==> src/rtl/addr_pattern_gen.sv <==
// rtl/addr_pattern_gen.sv - sequential/strided/xorshift128+ DRAM test address generator
//
// addr_pattern_chan: one address stream (IDLE/RUN/DONE FSM, unit index,
//   op counter, xorshift128+ state). o_addr is a decode of registered state.
// addr_pattern_gen: latches the run configuration on i_start and drives an
//   identical write channel and read channel, so reads replay writes exactly.
//   clk, i_rst (async, active-high), i_start, i_mode, i_base, i_span_log2,
//   i_stride, i_count, i_wen, i_ren -> o_waddr, o_raddr, o_wdone, o_rdone, o_busy

module addr_pattern_chan #(
    parameter int          ADDR_WIDTH  = 27,
    parameter int          ALIGN_BITS  = 3,
    parameter int          COUNT_WIDTH = 32,
    parameter logic [63:0] SEED        = 64'd20200826
) (
    input  logic                                clk,
    input  logic                                i_rst,
    input  logic                                i_start,
    input  logic                                i_count_zero,
    input  logic                                i_adv,
    input  logic [1:0]                          i_mode,
    input  logic [ADDR_WIDTH-ALIGN_BITS-1:0]    i_base_u,
    input  logic [ADDR_WIDTH-ALIGN_BITS-1:0]    i_stride,
    input  logic [ADDR_WIDTH-ALIGN_BITS-1:0]    i_mask,
    input  logic [COUNT_WIDTH-1:0]              i_count,
    output logic [ADDR_WIDTH-1:0]               o_addr,
    output logic                                o_done,
    output logic                                o_run
);
    localparam int U = ADDR_WIDTH - ALIGN_BITS;

    typedef enum logic [1:0] {IDLE = 2'd0, RUN = 2'd1, DONE = 2'd2} state_t;

    state_t                 state_q, state_d;
    logic [U-1:0]           idx_q, idx_d;
    logic [COUNT_WIDTH-1:0] cnt_q, cnt_d;
    logic [63:0]            s0_q, s0_d, s1_q, s1_d;
    logic [63:0]            t, rnd;
    logic [U-1:0]           offset;
    logic                   adv_en;

    // State register
    always_ff @(posedge clk or posedge i_rst) begin
        if (i_rst) begin
            state_q <= IDLE;
            idx_q   <= '0;
            cnt_q   <= '0;
            s0_q    <= SEED;
            s1_q    <= ~SEED;
        end else begin
            state_q <= state_d;
            idx_q   <= idx_d;
            cnt_q   <= cnt_d;
            s0_q    <= s0_d;
            s1_q    <= s1_d;
        end
    end

    // Next state; start overrides any strobe in the same cycle
    always_comb begin
        state_d = state_q;
        idx_d   = idx_q;
        cnt_d   = cnt_q;
        s0_d    = s0_q;
        s1_d    = s1_q;
        t       = s0_q ^ (s0_q << 23);
        if (i_start) begin
            state_d = i_count_zero ? DONE : RUN;
            idx_d   = '0;
            cnt_d   = '0;
            s0_d    = SEED;
            s1_d    = ~SEED;
        end else if (adv_en) begin
            idx_d = (i_mode == 2'd1) ? idx_q + i_stride : idx_q + 1'b1;
            cnt_d = cnt_q + 1'b1;
            if (i_mode == 2'd2) begin
                s0_d = s1_q;
                s1_d = t ^ s1_q ^ (t >> 17) ^ (s1_q >> 26);
            end
            if (cnt_d == i_count) begin
                state_d = DONE;
            end
        end
    end

    // Outputs: pure decode of registered state
    always_comb begin
        adv_en = (state_q == RUN) && i_adv;
        o_done = (state_q == DONE);
        o_run  = (state_q == RUN);
        rnd    = s0_q + s1_q;
        offset = ((i_mode == 2'd2) ? U'(rnd) : idx_q) & i_mask;
        o_addr = {i_base_u + offset, {ALIGN_BITS{1'b0}}};
    end
endmodule

module addr_pattern_gen #(
    parameter int          ADDR_WIDTH  = 27,
    parameter int          ALIGN_BITS  = 3,
    parameter int          COUNT_WIDTH = 32,
    parameter logic [63:0] SEED        = 64'd20200826
) (
    input  logic                                clk,
    input  logic                                i_rst,
    input  logic                                i_start,
    input  logic [1:0]                          i_mode,
    input  logic [ADDR_WIDTH-1:0]               i_base,
    input  logic [7:0]                          i_span_log2,
    input  logic [ADDR_WIDTH-ALIGN_BITS-1:0]    i_stride,
    input  logic [COUNT_WIDTH-1:0]              i_count,
    input  logic                                i_wen,
    input  logic                                i_ren,
    output logic [ADDR_WIDTH-1:0]               o_waddr,
    output logic [ADDR_WIDTH-1:0]               o_raddr,
    output logic                                o_wdone,
    output logic                                o_rdone,
    output logic                                o_busy
);
    localparam int U = ADDR_WIDTH - ALIGN_BITS;

    logic [1:0]             mode_q;
    logic [U-1:0]           base_q, stride_q, mask;
    logic [7:0]             span_q;
    logic [COUNT_WIDTH-1:0] count_q;
    logic                   count_zero, wrun, rrun;

    always_ff @(posedge clk or posedge i_rst) begin
        if (i_rst) begin
            mode_q   <= '0;
            base_q   <= '0;
            span_q   <= '0;
            stride_q <= '0;
            count_q  <= '0;
        end else if (i_start) begin
            mode_q   <= i_mode;
            base_q   <= U'(i_base >> ALIGN_BITS);
            span_q   <= i_span_log2;
            stride_q <= i_stride;
            count_q  <= i_count;
        end
    end

    // Bit i of the mask is set for i < min(span, U); the loop bound supplies the min
    always_comb begin
        mask = '0;
        for (int i = 0; i < U; i++) begin
            mask[i] = (int'(span_q) > i);
        end
    end

    assign count_zero = (i_count == '0);
    assign o_busy     = wrun | rrun;

    addr_pattern_chan #(
        .ADDR_WIDTH(ADDR_WIDTH), .ALIGN_BITS(ALIGN_BITS),
        .COUNT_WIDTH(COUNT_WIDTH), .SEED(SEED)
    ) u_wchan (
        .clk(clk), .i_rst(i_rst), .i_start(i_start), .i_count_zero(count_zero),
        .i_adv(i_wen), .i_mode(mode_q), .i_base_u(base_q), .i_stride(stride_q),
        .i_mask(mask), .i_count(count_q),
        .o_addr(o_waddr), .o_done(o_wdone), .o_run(wrun)
    );

    addr_pattern_chan #(
        .ADDR_WIDTH(ADDR_WIDTH), .ALIGN_BITS(ALIGN_BITS),
        .COUNT_WIDTH(COUNT_WIDTH), .SEED(SEED)
    ) u_rchan (
        .clk(clk), .i_rst(i_rst), .i_start(i_start), .i_count_zero(count_zero),
        .i_adv(i_ren), .i_mode(mode_q), .i_base_u(base_q), .i_stride(stride_q),
        .i_mask(mask), .i_count(count_q),
        .o_addr(o_raddr), .o_done(o_rdone), .o_run(rrun)
    );
endmodule

==> config.mk <==
export PLATFORM = ihp-sg13g2
export DESIGN_NAME = addr_pattern_gen
export DESIGN_NICKNAME = d
export VERILOG_FILES = /design/src/rtl/addr_pattern_gen.sv
export SDC_FILE = /design/constraint.sdc
export NUM_CORES = 1
export LEC_CHECK = 0
export ABC_AREA = 0
export BUFFER_PORTS_ARGS = -buffer_cell sg13g2_buf_2
export CORE_MARGIN = 22
export CORE_UTILIZATION = 40
export DETAILED_ROUTE_END_ITERATION = 8
export GPL_ROUTABILITY_DRIVEN = 1
export PLACE_DENSITY_LB_ADDON = 0.25
export SYNTH_ARGS = -nofsm -noshare
export SYNTH_HDL_FRONTEND = slang
export SYNTH_SLANG_ARGS = --single-unit
export TNS_END_PERCENT = 50
==> constraint.sdc <==
create_clock -name clk -period 25 [get_ports clk]
set_input_delay 2.5 -clock clk [delete_from_list [all_inputs] [get_ports clk]]
set_output_delay 2.5 -clock clk [all_outputs]
set_load 0.005 [all_outputs]
# Word-level counts from Yosys, hierarchy flattened
# Cells that the tools add are included.
# op_classes
add_sub_neg,10
order_cmp,24
eq_ne,8
muxes,31
bitwise_logic,11
n_reduce_logical,12
# op_table
cell,count
64-bit two-way mux,12
64-bit bitwise XOR,4
24-bit two-way mux,8
24-bit adder,6
32-bit two-way mux,4
64-bit by 38-bit bitwise XOR with 64-bit output,2
64-bit by 47-bit bitwise XOR with 64-bit output,2
"32-bit by 1-bit adder with 32-bit output, second input constant",2
32-bit equality test,2
"8-bit by 4-bit greater-than comparator with 1-bit output, second input constant",8
"8-bit by 5-bit greater-than comparator with 1-bit output, second input constant",8
"24-bit by 1-bit adder with 24-bit output, second input constant",2
24-bit AND,2
"8-bit by 3-bit greater-than comparator with 1-bit output, second input constant",4
32-bit logical NOT,1
"8-bit by 1-bit greater-than comparator with 1-bit output, second input constant",2
"8-bit by 2-bit greater-than comparator with 1-bit output, second input constant",2
2-bit two-way mux,7
2-bit nonzero test,5
2-bit AND reduction,4
"2-bit by 1-bit equality test with 1-bit output, second input constant",3
"2-bit equality test, second input constant",3
1-bit logical AND,2
1-bit OR,1
# totals
register_bits,462
input_bits,98
output_inout_bits,57

# Logic depth before layout (Yosys ltp)
# Gate-level depths: netlist (run 1).
# logic_depth
depth_word,7
depth_mapped,30
mapped_depth_nobuf,20

# Modules after synthesis
# Synthesis (run 1) repeated with hierarchy kept, for this count alone.
# unflattened
cells_unflattened,4264
area_unflattened_um2,60624.8
# by_module_without_submodules
module,instances,cells_per_inst,area_per_inst_um2
addr_pattern_chan,2,2005,26979.3
addr_pattern_gen,1,254,6666.1

# Least setup slack after synthesis (run 1)
# Ideal clock, no wire load.
# synth_path
kind,register to output
startpoint,reg u_rchan.s0_q[0]
endpoint,out o_raddr[26]
arrival_time_ns,3.017
path_slack_ns,19.483
stages_incl_launch_ff,28
cell_sequence,dfrbpq_1 buf_4 nor2b_2 a221oi_1 buf_4 o21ai_1 buf_2 nand3_1 a221oi_1 buf_4 a21oi_1 buf_4 a21oi_2 a221oi_1 nor4_2 o21ai_1 buf_2 o21ai_1 a221oi_1 buf_2 mux2_1 and2_1 a221oi_1 nand4_1 buf_2 a221oi_1 nor4_2 xnor2_1
# synth_between
elab_chain_cells,4
# synth_lines
element,line_no,rtl
start: declaration,37,"logic [63:0] s0_q, s0_d, s1_q, s1_d;"
start signal: assignment,48,s0_q <= SEED;
start signal: assignment,54,s0_q <= s0_d;
24-bit adder,91,rnd = s0_q + s1_q;
24-bit two-way mux,92,offset = ((i_mode == 2'd2) ? U'(rnd) : idx_q) & i_mask;
24-bit AND,92,
24-bit adder,93,"o_addr = {i_base_u + offset, {ALIGN_BITS{1'b0}}};"
end: declaration,114,"output logic [ADDR_WIDTH-1:0] o_raddr,"
# Every way passes these cells.

# Final worst setup path (run 1)
# layout_path
startpoint,reg u_wchan.s0_q[1]
endpoint,out o_waddr[26]
# layout_between
elab_chain_cells,4
# layout_lines
element,line_no,rtl
start: declaration,37,
start signal: assignment,48,
start signal: assignment,54,
24-bit adder,91,
24-bit two-way mux,92,
24-bit AND,92,
24-bit adder,93,
end: declaration,113,"output logic [ADDR_WIDTH-1:0] o_waddr,"
# Every way passes these cells.

==> results by group, run 1 <==
Synthesis
  – Simple-gate portion of the synthesized area: between 20% and 30%
  – Compound-gate portion of the synthesized area: approximately 11%
  – Multiplexer area fraction after synthesis: around 2.3%
  – YS warnings: 1
  – Count leader, synth: nor2_1
  – Largest family of logic cells by synthesized area: simple AND/OR/NAND/NOR gates
  – Area contributors post-synth: dfrbpq_1 37%, xnor2_1 13%, nor2_1 9.3%
  – Cells after synthesis: between 4,000 and 5,000
  – Cell taking the most area after synthesis: dfrbpq_1
  – Seq cells post-synth: 462
  – Netlist cell types: 38
  – Mapped cell area: ~61,000 um^2
  – Post-synth top cells: 781 x nor2_1, 562 x xnor2_1, 462 x dfrbpq_1
  – Synth Area per Inst: around 14 um^2
  – Synth top area share: a little under two fifths
  – Xor and xnor area share after synthesis: between 10% and 20%
  – Primary FF master, synth: dfrbpq_1
  – Sequential element share of the synthesized area: a little under two fifths

Placed design
  – Pre-CTS WS: roughly 18,000 ps
  – Dpl cells: 4,175
  – Post-DP HPWL: 97,200 um
  – PortBufs: ~150
  – Routability cong.: slightly above 0.5

Die
  – Tap cells: 0
  – # IOs: about 160
  – Area of the core: between 100,000 and 150,000 um^2
  – Initial Utilization: around two fifths
  – Die Wd: ~430 um
  – FP Rows: 102
  – Die height: 433 um
  – Die footprint: ~190,000 um^2

Pwr
  – Leakage Power: roughly 5700 nW
  – Worst VDD drop: about 0.79 mV
  – Power per standard cell area: around 33 nW/um^2

Routing
  – Total routed wirelength: 122,000 um
  – Routed wire per std cell: 28.6 um
  – Vias per cell: 6.23
  – Antenna Nets Post-Route: 0
  – DRT iter0 DRCs: roughly 1,400
  – Vias: 26,526
  – DR pass1 iterations: 4
  – DRC viols: 0

Worst setup path
  – Reg2reg path depth: 19
  – Kind of critical path: reg -> out
  – Reg2reg start: mode_q[0]
  – Critical Path Start Type: register
  – Critical Path RT: ~23,000 ps
  – R2r endpoint: u_wchan.idx_q[22]
  – R2r setup slk: roughly 21,000 ps
  – CP endpoint kind: primary output
  – Crit path max fanout: 8
  – Worst endpoint data arrival time: between 5000 and 6000 ps

STA
  – Achievable Freq: 0.132 GHz
  – Min cycle time layout: about 7600 ps
  – Slew Viols, Final: 0
  – Unrepaired setup endpoints after global routing: false
  – Fin crit share: between 30% and 40%
  – Max-fanout violation count: 1
  – Setup slack after layout: around 17,000 ps
  – Hold slack final: between 300 and 400 ps
  – Slew HR: 80.3%
  – Setup Skew: between 10 and 15 ps
  – TNS Setup: 0 ps
  – Endpoints failing setup: 0
  – Hold Vio Cnt, Final: 0
  – Worst-margin pin slew: between 400 and 500 ps

Clock tree
  – Hold buffers post-CTS: 0
  – Clock insertion delay at the later pin of the skew report: around 340 ps
  – CTS sink cnt: between 400 and 500
  – CTS tree: built
  – Number of H-tree levels: 4
  – # Post-CTS Setup Buffers: 0
  – Clk slew on worst S/H paths: 30 ps
  – Clock tree buffer depth: 3
  – CTS Buf Count: 75
  – Root buffer cell: buf_16
  – CTS resizes: 0

Layout
  – Nets: 4,350
  – Share of layout cells above drive strength 1: ~5.9%
  – Fillers: 9,263
  – Antenna Cells: 0
  – Fin cells: ~4,300
  – Area Overhead vs Synth: 4.21%

Global routing
  – Grt total ovfl: 0
  – Initial antenna violation count: 0
  – Gr usage total: 8.30%
  – First-pass GRT wire length: 187,000 um
  – Largest net degree at the start of global routing: 17
  – Vias in the first global route: approximately 27,000

Run status
  – Status: complete, but fails checks
  – Failing checks: fanout limit

Hold path
  – Hold crit path type: reg -> reg
  – Worst Hold Path EP: u_wchan.state_q[0]
  – Min-delay src: u_wchan.state_q[0]
  – Hold path depth: 2

Run
  – Max cap viols: 0
state kept, by name (all words and copies together), names as in the netlist:
register	flops
mode_q	2
u_rchan.s1_q	64
count_q	32
u_rchan.idx_q	24
u_wchan.cnt_q	32
u_rchan.s0_q	64
u_rchan.state_q	2
base_q	24
u_wchan.s1_q	64
span_q	8
u_wchan.idx_q	24
u_wchan.state_q	2
stride_q	24
u_wchan.s0_q	64
u_rchan.cnt_q	32
where the power goes:
| part | internal [mW] | total (mW) | switching (mW) |
|---|---|---|---|
| clock network | 0.471 | 0.716 | 0.241 |
| logic | 0.127 | 0.308 | 0.180 |
| registers | 1.04 | 1.07 | 0.0295 |
worst max path at each step:
stage / depth (start not counted) / to / start / slack, ps
detailed placement: 21 / o_waddr[26] / u_wchan.s0_q[1] / 17720
finish: 21 / o_waddr[26] / u_wchan.s0_q[1] / 17430
CTS: 21 / o_waddr[26] / u_wchan.s0_q[1] / 17270
global placement: 21 / o_waddr[26] / u_wchan.s0_q[1] / 17810
global route: 21 / o_waddr[26] / u_wchan.s0_q[1] / 16810
floorplan: 1 / base_q[0] / i_rst / 14530
cell families (layout without fill, tap and decap cells):
kind of cell    Yosys count  after routing
xor+xnor                732            732
buf+inv                 685            647
simple gates           1672           1672
compound gates          661            661
flops                   462            462
mux                      77             77
other cells               1              6
layer usage:
layer | vias up | GRT usage [%] | routed length [um]
Metal1 | 14134 | - | -
Metal5 | - | 0 | 0
Metal2 | 12050 | 19.9 | 64200
Metal4 | 0 | 0.0221 | 2040
Metal3 | 342 | 13.8 | 55600
stage by stage:
step / util (%) / area, um^2 / power [mW]
after floorplan: - / 60700 / 1.32
after global placement: 39.7 / 59500 / 1.38
after detailed placement: 39.7 / 59500 / 1.39
after CTS: 42.1 / 63200 / 2.10
after global routing: 42.1 / 63200 / 2.16
final: 42.1 / 63200 / 2.09
worst max-delay path: stages, from the launching register on:
cell and delay (ps):
dfrbpq_1 300, nor2b_1 170, o21ai_1 110, o21ai_1 260, a21o_1 220, nand3_1 340
nand4_1 150, nand4_1 330, a221oi_1 510, nor3_1 140, nor3_2 300, a221oi_1 200
nor3_1 220, o21ai_1 110, and3_1 100, o21ai_1 300, a21oi_1 170, xor2_1 230
nor3_1 100, a221oi_1 150, and3_1 200, buf_2 110
cell usage in the layout (no fill, tap or decap), types with 77 or more instances in the layout:
cell type,synthesis,routed
nand2_1,223,223
a21oi_1,290,290
buf_2,82,145
mux2_1,77,77
buf_16,1,81
nor3_1,102,102
dfrbpq_1,462,462
nor2_1,781,781
xor2_1,170,170
o21ai_1,213,213
buf_1,451,309
nand3_1,123,123
inv_1,111,111
xnor2_1,562,562
area by class of cell:
type                            instances  area, um^2  share of cell area (%)
Clock buffer                           81        3670                    5.82
Multi-Input combinational cell       3142       32700                    51.7
Inverter                              111         604                   0.956
Timing Repair Buffer                  454        3560                    5.63
Tie cell                                6        43.5                  0.0689
Clock inverter                          1        7.26                  0.0115
Sequential cell                       462       22600                    35.8
Power figures use the tool's default switching activity.
==> run 2, diff against run 1 <==
--- a/config.mk
+++ b/config.mk
@@ -5,7 +5,7 @@
 export SDC_FILE = /design/constraint.sdc
 export NUM_CORES = 1
 export LEC_CHECK = 0
-export ABC_AREA = 0
+export ABC_AREA = 1
 export BUFFER_PORTS_ARGS = -buffer_cell sg13g2_buf_2
 export CORE_MARGIN = 22
 export CORE_UTILIZATION = 40
==> constraint.sdc (replaced) <==
create_clock -name clk -period 7.2 [get_ports clk]
set_input_delay 0.72 -clock clk [delete_from_list [all_inputs] [get_ports clk]]
set_output_delay 0.72 -clock clk [all_outputs]
set_load 0.005 [all_outputs]
==> run 2 against run 1 <==
  * The run still ends with fanout limit unresolved
  * Core utilization rose by 1.7 points
  * Global-route usage rose by 0.48 points
  * Final cell count fell by 7.6%
  * Clock-buffer cell count did not move
  * Critical path depth rose by 16
  * Flip-flop and latch count did not move
  * Hold slack got worse by 26 ps
  * Total power rose to 3.5 times the previous value
  * Sequential power rose to 3.5 times the previous value
  * Clock skew rose by 2.8 ps
  * Routed wire length fell by 6.7%
  * Design area fell by 9.7%
  * Largest cell class unchanged
==> results by group, run 2 <==
Worst setup path
  – Largest delay share family, worst path: simple AND/OR/NAND/NOR gates (unchanged)
  – Critical Path Start Type: register (unchanged)
  – Reg2reg path depth: 34 (was 19)
  – R2r setup slk: 3770 ps (was 20,830 ps)
  – R2r endpoint: u_wchan.state_q[1] (was u_wchan.idx_q[22])
  – CP endpoint kind: primary output (unchanged)
  – Crit path max fanout: 8 (unchanged)
  – Max incr delay on CP: 210 ps (was 510 ps)
  – Critical Path RT: 6480 ps (was 22,500 ps)
  – Crit path top cell by count: nand2_1 (was o21ai_1)
  – Slowest-stage cell, CP: buf_1 (was a221oi_1)
  – Reg2reg start: u_wchan.cnt_q[0] (was mode_q[0])
  – WP buf/inv: 3 (was 1)
  – Kind of critical path: reg -> out (unchanged)
  – Worst endpoint data arrival time: 3730 ps (was 5070 ps)

Routing
  – DRC viols: 0 (unchanged)
  – Vias: 24,034 (was 26,526)
  – DRT iter0 DRCs: 997 (was 1,399)
  – Total routed wirelength: 114,000 um (was 122,000 um)
  – DR pass1 iterations: 4 (unchanged)
  – Wl on Metal2: 57,100 um (was 64,200 um)
  – Metal4 routed WL: 1930 um (was 2040 um)
  – Routed wire per std cell: 28.9 um (was 28.6 um)
  – Vias per cell: 6.11 (was 6.23)
  – Antenna Nets Post-Route: 0 (unchanged)
  – Wire length on Metal3: 54,400 um (was 55,600 um)

Die
  – Die Wd: 407 um (was 433 um)
  – Tap cells: 0 (unchanged)
  – Initial Utilization: 40.5% (was 40.4%)
  – # IOs: 155 (unchanged)
  – Die height: 407 um (was 433 um)
  – Die footprint: 166,000 um^2 (was 188,000 um^2)
  – Area of the core: 130,000 um^2 (was 150,000 um^2)
  – FP Rows: 95 (was 102)

Synthesis
  – YS warnings: 1 (unchanged)
  – Synth Area per Inst: 14.2 um^2 (was 14.1 um^2)
  – Count leader, synth: nand2_1 (was nor2_1)
  – Seq cells post-synth: 462 (unchanged)
  – Sequential element share of the synthesized area: 42.9% (was 37.3%)
  – Cell taking the most area after synthesis: dfrbpq_1 (unchanged)
  – Area contributors post-synth: dfrbpq_1 43%, xnor2_1 10%, nand2_1 8.6% (was dfrbpq_1 37%, xnor2_1 13%, nor2_1 9.3%)
  – Post-synth top cells: 626 x nand2_1, 462 x dfrbpq_1, 453 x o21ai_1 (was 781 x nor2_1, 562 x xnor2_1, 462 x dfrbpq_1)
  – Cells after synthesis: 3,712 (was 4,290)
  – Mapped cell area: 52,800 um^2 (was 60,600 um^2)
  – Synth top area share: 42.9% (was 37.3%)
  – Netlist cell types: 34 (was 38)
  – Primary FF master, synth: dfrbpq_1 (unchanged)

Hold path
  – Min-delay src: u_rchan.s1_q[11] (was u_wchan.state_q[0])
  – Hold path depth: 1 (was 2)
  – Worst Hold Path EP: u_rchan.s0_q[11] (was u_wchan.state_q[0])
  – Hold crit path type: reg -> reg (unchanged)

Layout
  – Antenna Cells: 0 (unchanged)
  – Share of layout cells above drive strength 1: 8.52% (was 5.90%)
  – Area Overhead vs Synth: 8.10% (was 4.21%)
  – Fin cells: 3,933 (was 4,257)
  – Leading cell type in the layout, fill and taps excluded: nand2_1 (was nor2_1)
  – Fillers: 7,944 (was 9,263)
  – Nets: 4,026 (was 4,350)
  – Most frequent cells in the layout: 626 x nand2_1, 462 x dfrbpq_1, 453 x o21ai_1 (was 781 x nor2_1, 562 x xnor2_1, 462 x dfrbpq_1)

Pwr
  – Power per standard cell area: 130 nW/um^2 (was 33.1 nW/um^2)
  – Sw Pwr: 1.65 mW (was 450 uW)
  – Combinational share of power: 15.7% (was 14.7%)
  – Leakage Power: 4870 nW (was 5700 nW)
  – Sequential share of power: 51.0% (about the same)
  – Switching part of the total: 22.2% (was 21.5%)
  – Worst VDD drop: 6.80 mV (was 0.793 mV)
  – Int Pwr: 5.77 mW (was 1.64 mW)
  – Clock power frac: 33.3% (was 34.2%)

Clock tree
  – Clock tree buffer depth: 3 (unchanged)
  – CTS resizes: 0 (unchanged)
  – CTS sink cnt: 462 (unchanged)
  – Clock insertion delay at the later pin of the skew report: 340 ps (about the same)
  – CTS tree: built (unchanged)
  – Root buffer cell: buf_16 (unchanged)
  – Number of H-tree levels: 4 (unchanged)
  – # Post-CTS Setup Buffers: 0 (unchanged)
  – Clk slew on worst S/H paths: 20 ps (was 30 ps)
  – CTS Buf Count: 75 (unchanged)
  – Hold buffers post-CTS: 0 (unchanged)

STA
  – Min cycle time layout: about 4400 ps
  – Unrepaired setup endpoints after global routing: false (unchanged)
  – Endpoints failing setup: 0 (unchanged)
  – Slew HR: 81.5% (was 80.3%)
  – Achievable Freq: about 0.22 GHz
  – Setup Skew: 17.7 ps (was 14.9 ps)
  – Worst-margin pin slew: 463 ps (was 494 ps)
  – Fin crit share: between 60% and 70%
  – Max-fanout violation count: 1 (unchanged)
  – TNS Setup: 0 ps (unchanged)
  – Slew Viols, Final: 0 (unchanged)
  – Hold Vio Cnt, Final: 0 (unchanged)

Global routing
  – Largest net degree at the start of global routing: 17 (unchanged)
  – Vias in the first global route: 24,306 (was 27,145)
  – First-pass GRT wire length: 169,000 um (was 187,000 um)
  – Gr usage total: 8.78% (was 8.30%)
  – Grt total ovfl: 0 (unchanged)
  – Initial antenna violation count: 0 (unchanged)

Placed design
  – Dpl cells: 3,851 (was 4,175)
  – PortBufs: 145 (unchanged)
  – Post-DP HPWL: 92,400 um (was 97,200 um)
  – Routability cong.: 0.498 (was 0.505)

Run
  – Max cap viols: 0 (unchanged)

Run status
  – Failing checks: fanout limit (unchanged)
  – Status: complete, but fails checks (unchanged)
## run 2: worst max path at each step
stage                     cells after the start      start     endpoint
after floorplan                               1      i_rst    base_q[0]
after global placement                       37  mode_q[1]  o_waddr[26]
after detailed placement                     37  mode_q[1]  o_waddr[26]
after CTS                                    37  mode_q[1]  o_waddr[26]
after global routing                         35  span_q[6]  o_waddr[26]
final                                        37  mode_q[1]  o_waddr[26]
## run 2: kinds of logic (layout without fill, tap and decap cells)
kind of cell,after synthesis,count (layout),share of synthesized area (%)
simple gates,1463,1463,23.1
flops,462,462,42.9
xor+xnor,448,448,12.3
buf+inv,619,835,8.56
mux,36,36,1.24
other cells,1,6,0.0137
compound gates,683,683,11.9
## run 2: area by class of cell
type	count	area (um^2)	share of cell area [%]
clock buffers	81	3670	6.44
clock inverters	1	7.26	0.0127
inverters	375	2070	3.63
multi-input cells	2630	25600	44.9
flip-flops and latches	462	22600	39.7
tie cells	6	43.5	0.0763
repair buffers	378	3010	5.27
## run 2: per-stage QoR
| stage | utilization (%) | hold slack [ps] | total power, mW | setup WS [ps] | cell area (um^2) |
|---|---|---|---|---|---|
| finish | 43.8 | 274 | 7.42 | 2750 | 57100 |
| global route | 43.8 | 287 | 7.69 | 2090 | 57100 |
| CTS | 43.8 | 271 | 7.44 | 2600 | 57100 |
| detailed placement | 41.0 | 265 | 4.98 | 3010 | 53400 |
| global placement | 41.0 | 259 | 4.97 | 2980 | 53400 |
| floorplan | - | 257 | 4.66 | 2360 | 52800 |
## run 2: power groups by stage
| stage | registers, mW | clock network (mW) | logic, mW |
|---|---|---|---|
| after CTS | 3.78 | 2.48 | 1.18 |
| after detailed placement | 3.81 | 0 | 1.17 |
| after global routing | 3.80 | 2.58 | 1.31 |
| final | 3.78 | 2.47 | 1.17 |
| after global placement | 3.81 | 0 | 1.16 |
| after floorplan | 3.79 | 0 | 0.867 |
## run 2: routing by layer
| layer | share of wire [%] | vias up | track usage [%] |
|---|---|---|---|
| Metal1 | - | 12645 | - |
| Metal2 | 50 | 11067 | 19.9 |
| Metal3 | 48 | 314 | 15.6 |
| Metal4 | 1.7 | 8 | 0 |
| Metal5 | 0.16 | - | 0 |
## run 2: worst register-to-register path, delay by kind of cell (launching register included)
family	cells	stage delay, ps
AOI/OAI and AO/OA	1	40
xor gates and xnor gates	2	240
DFF	1	250
and+or+nand+nor	31	2740
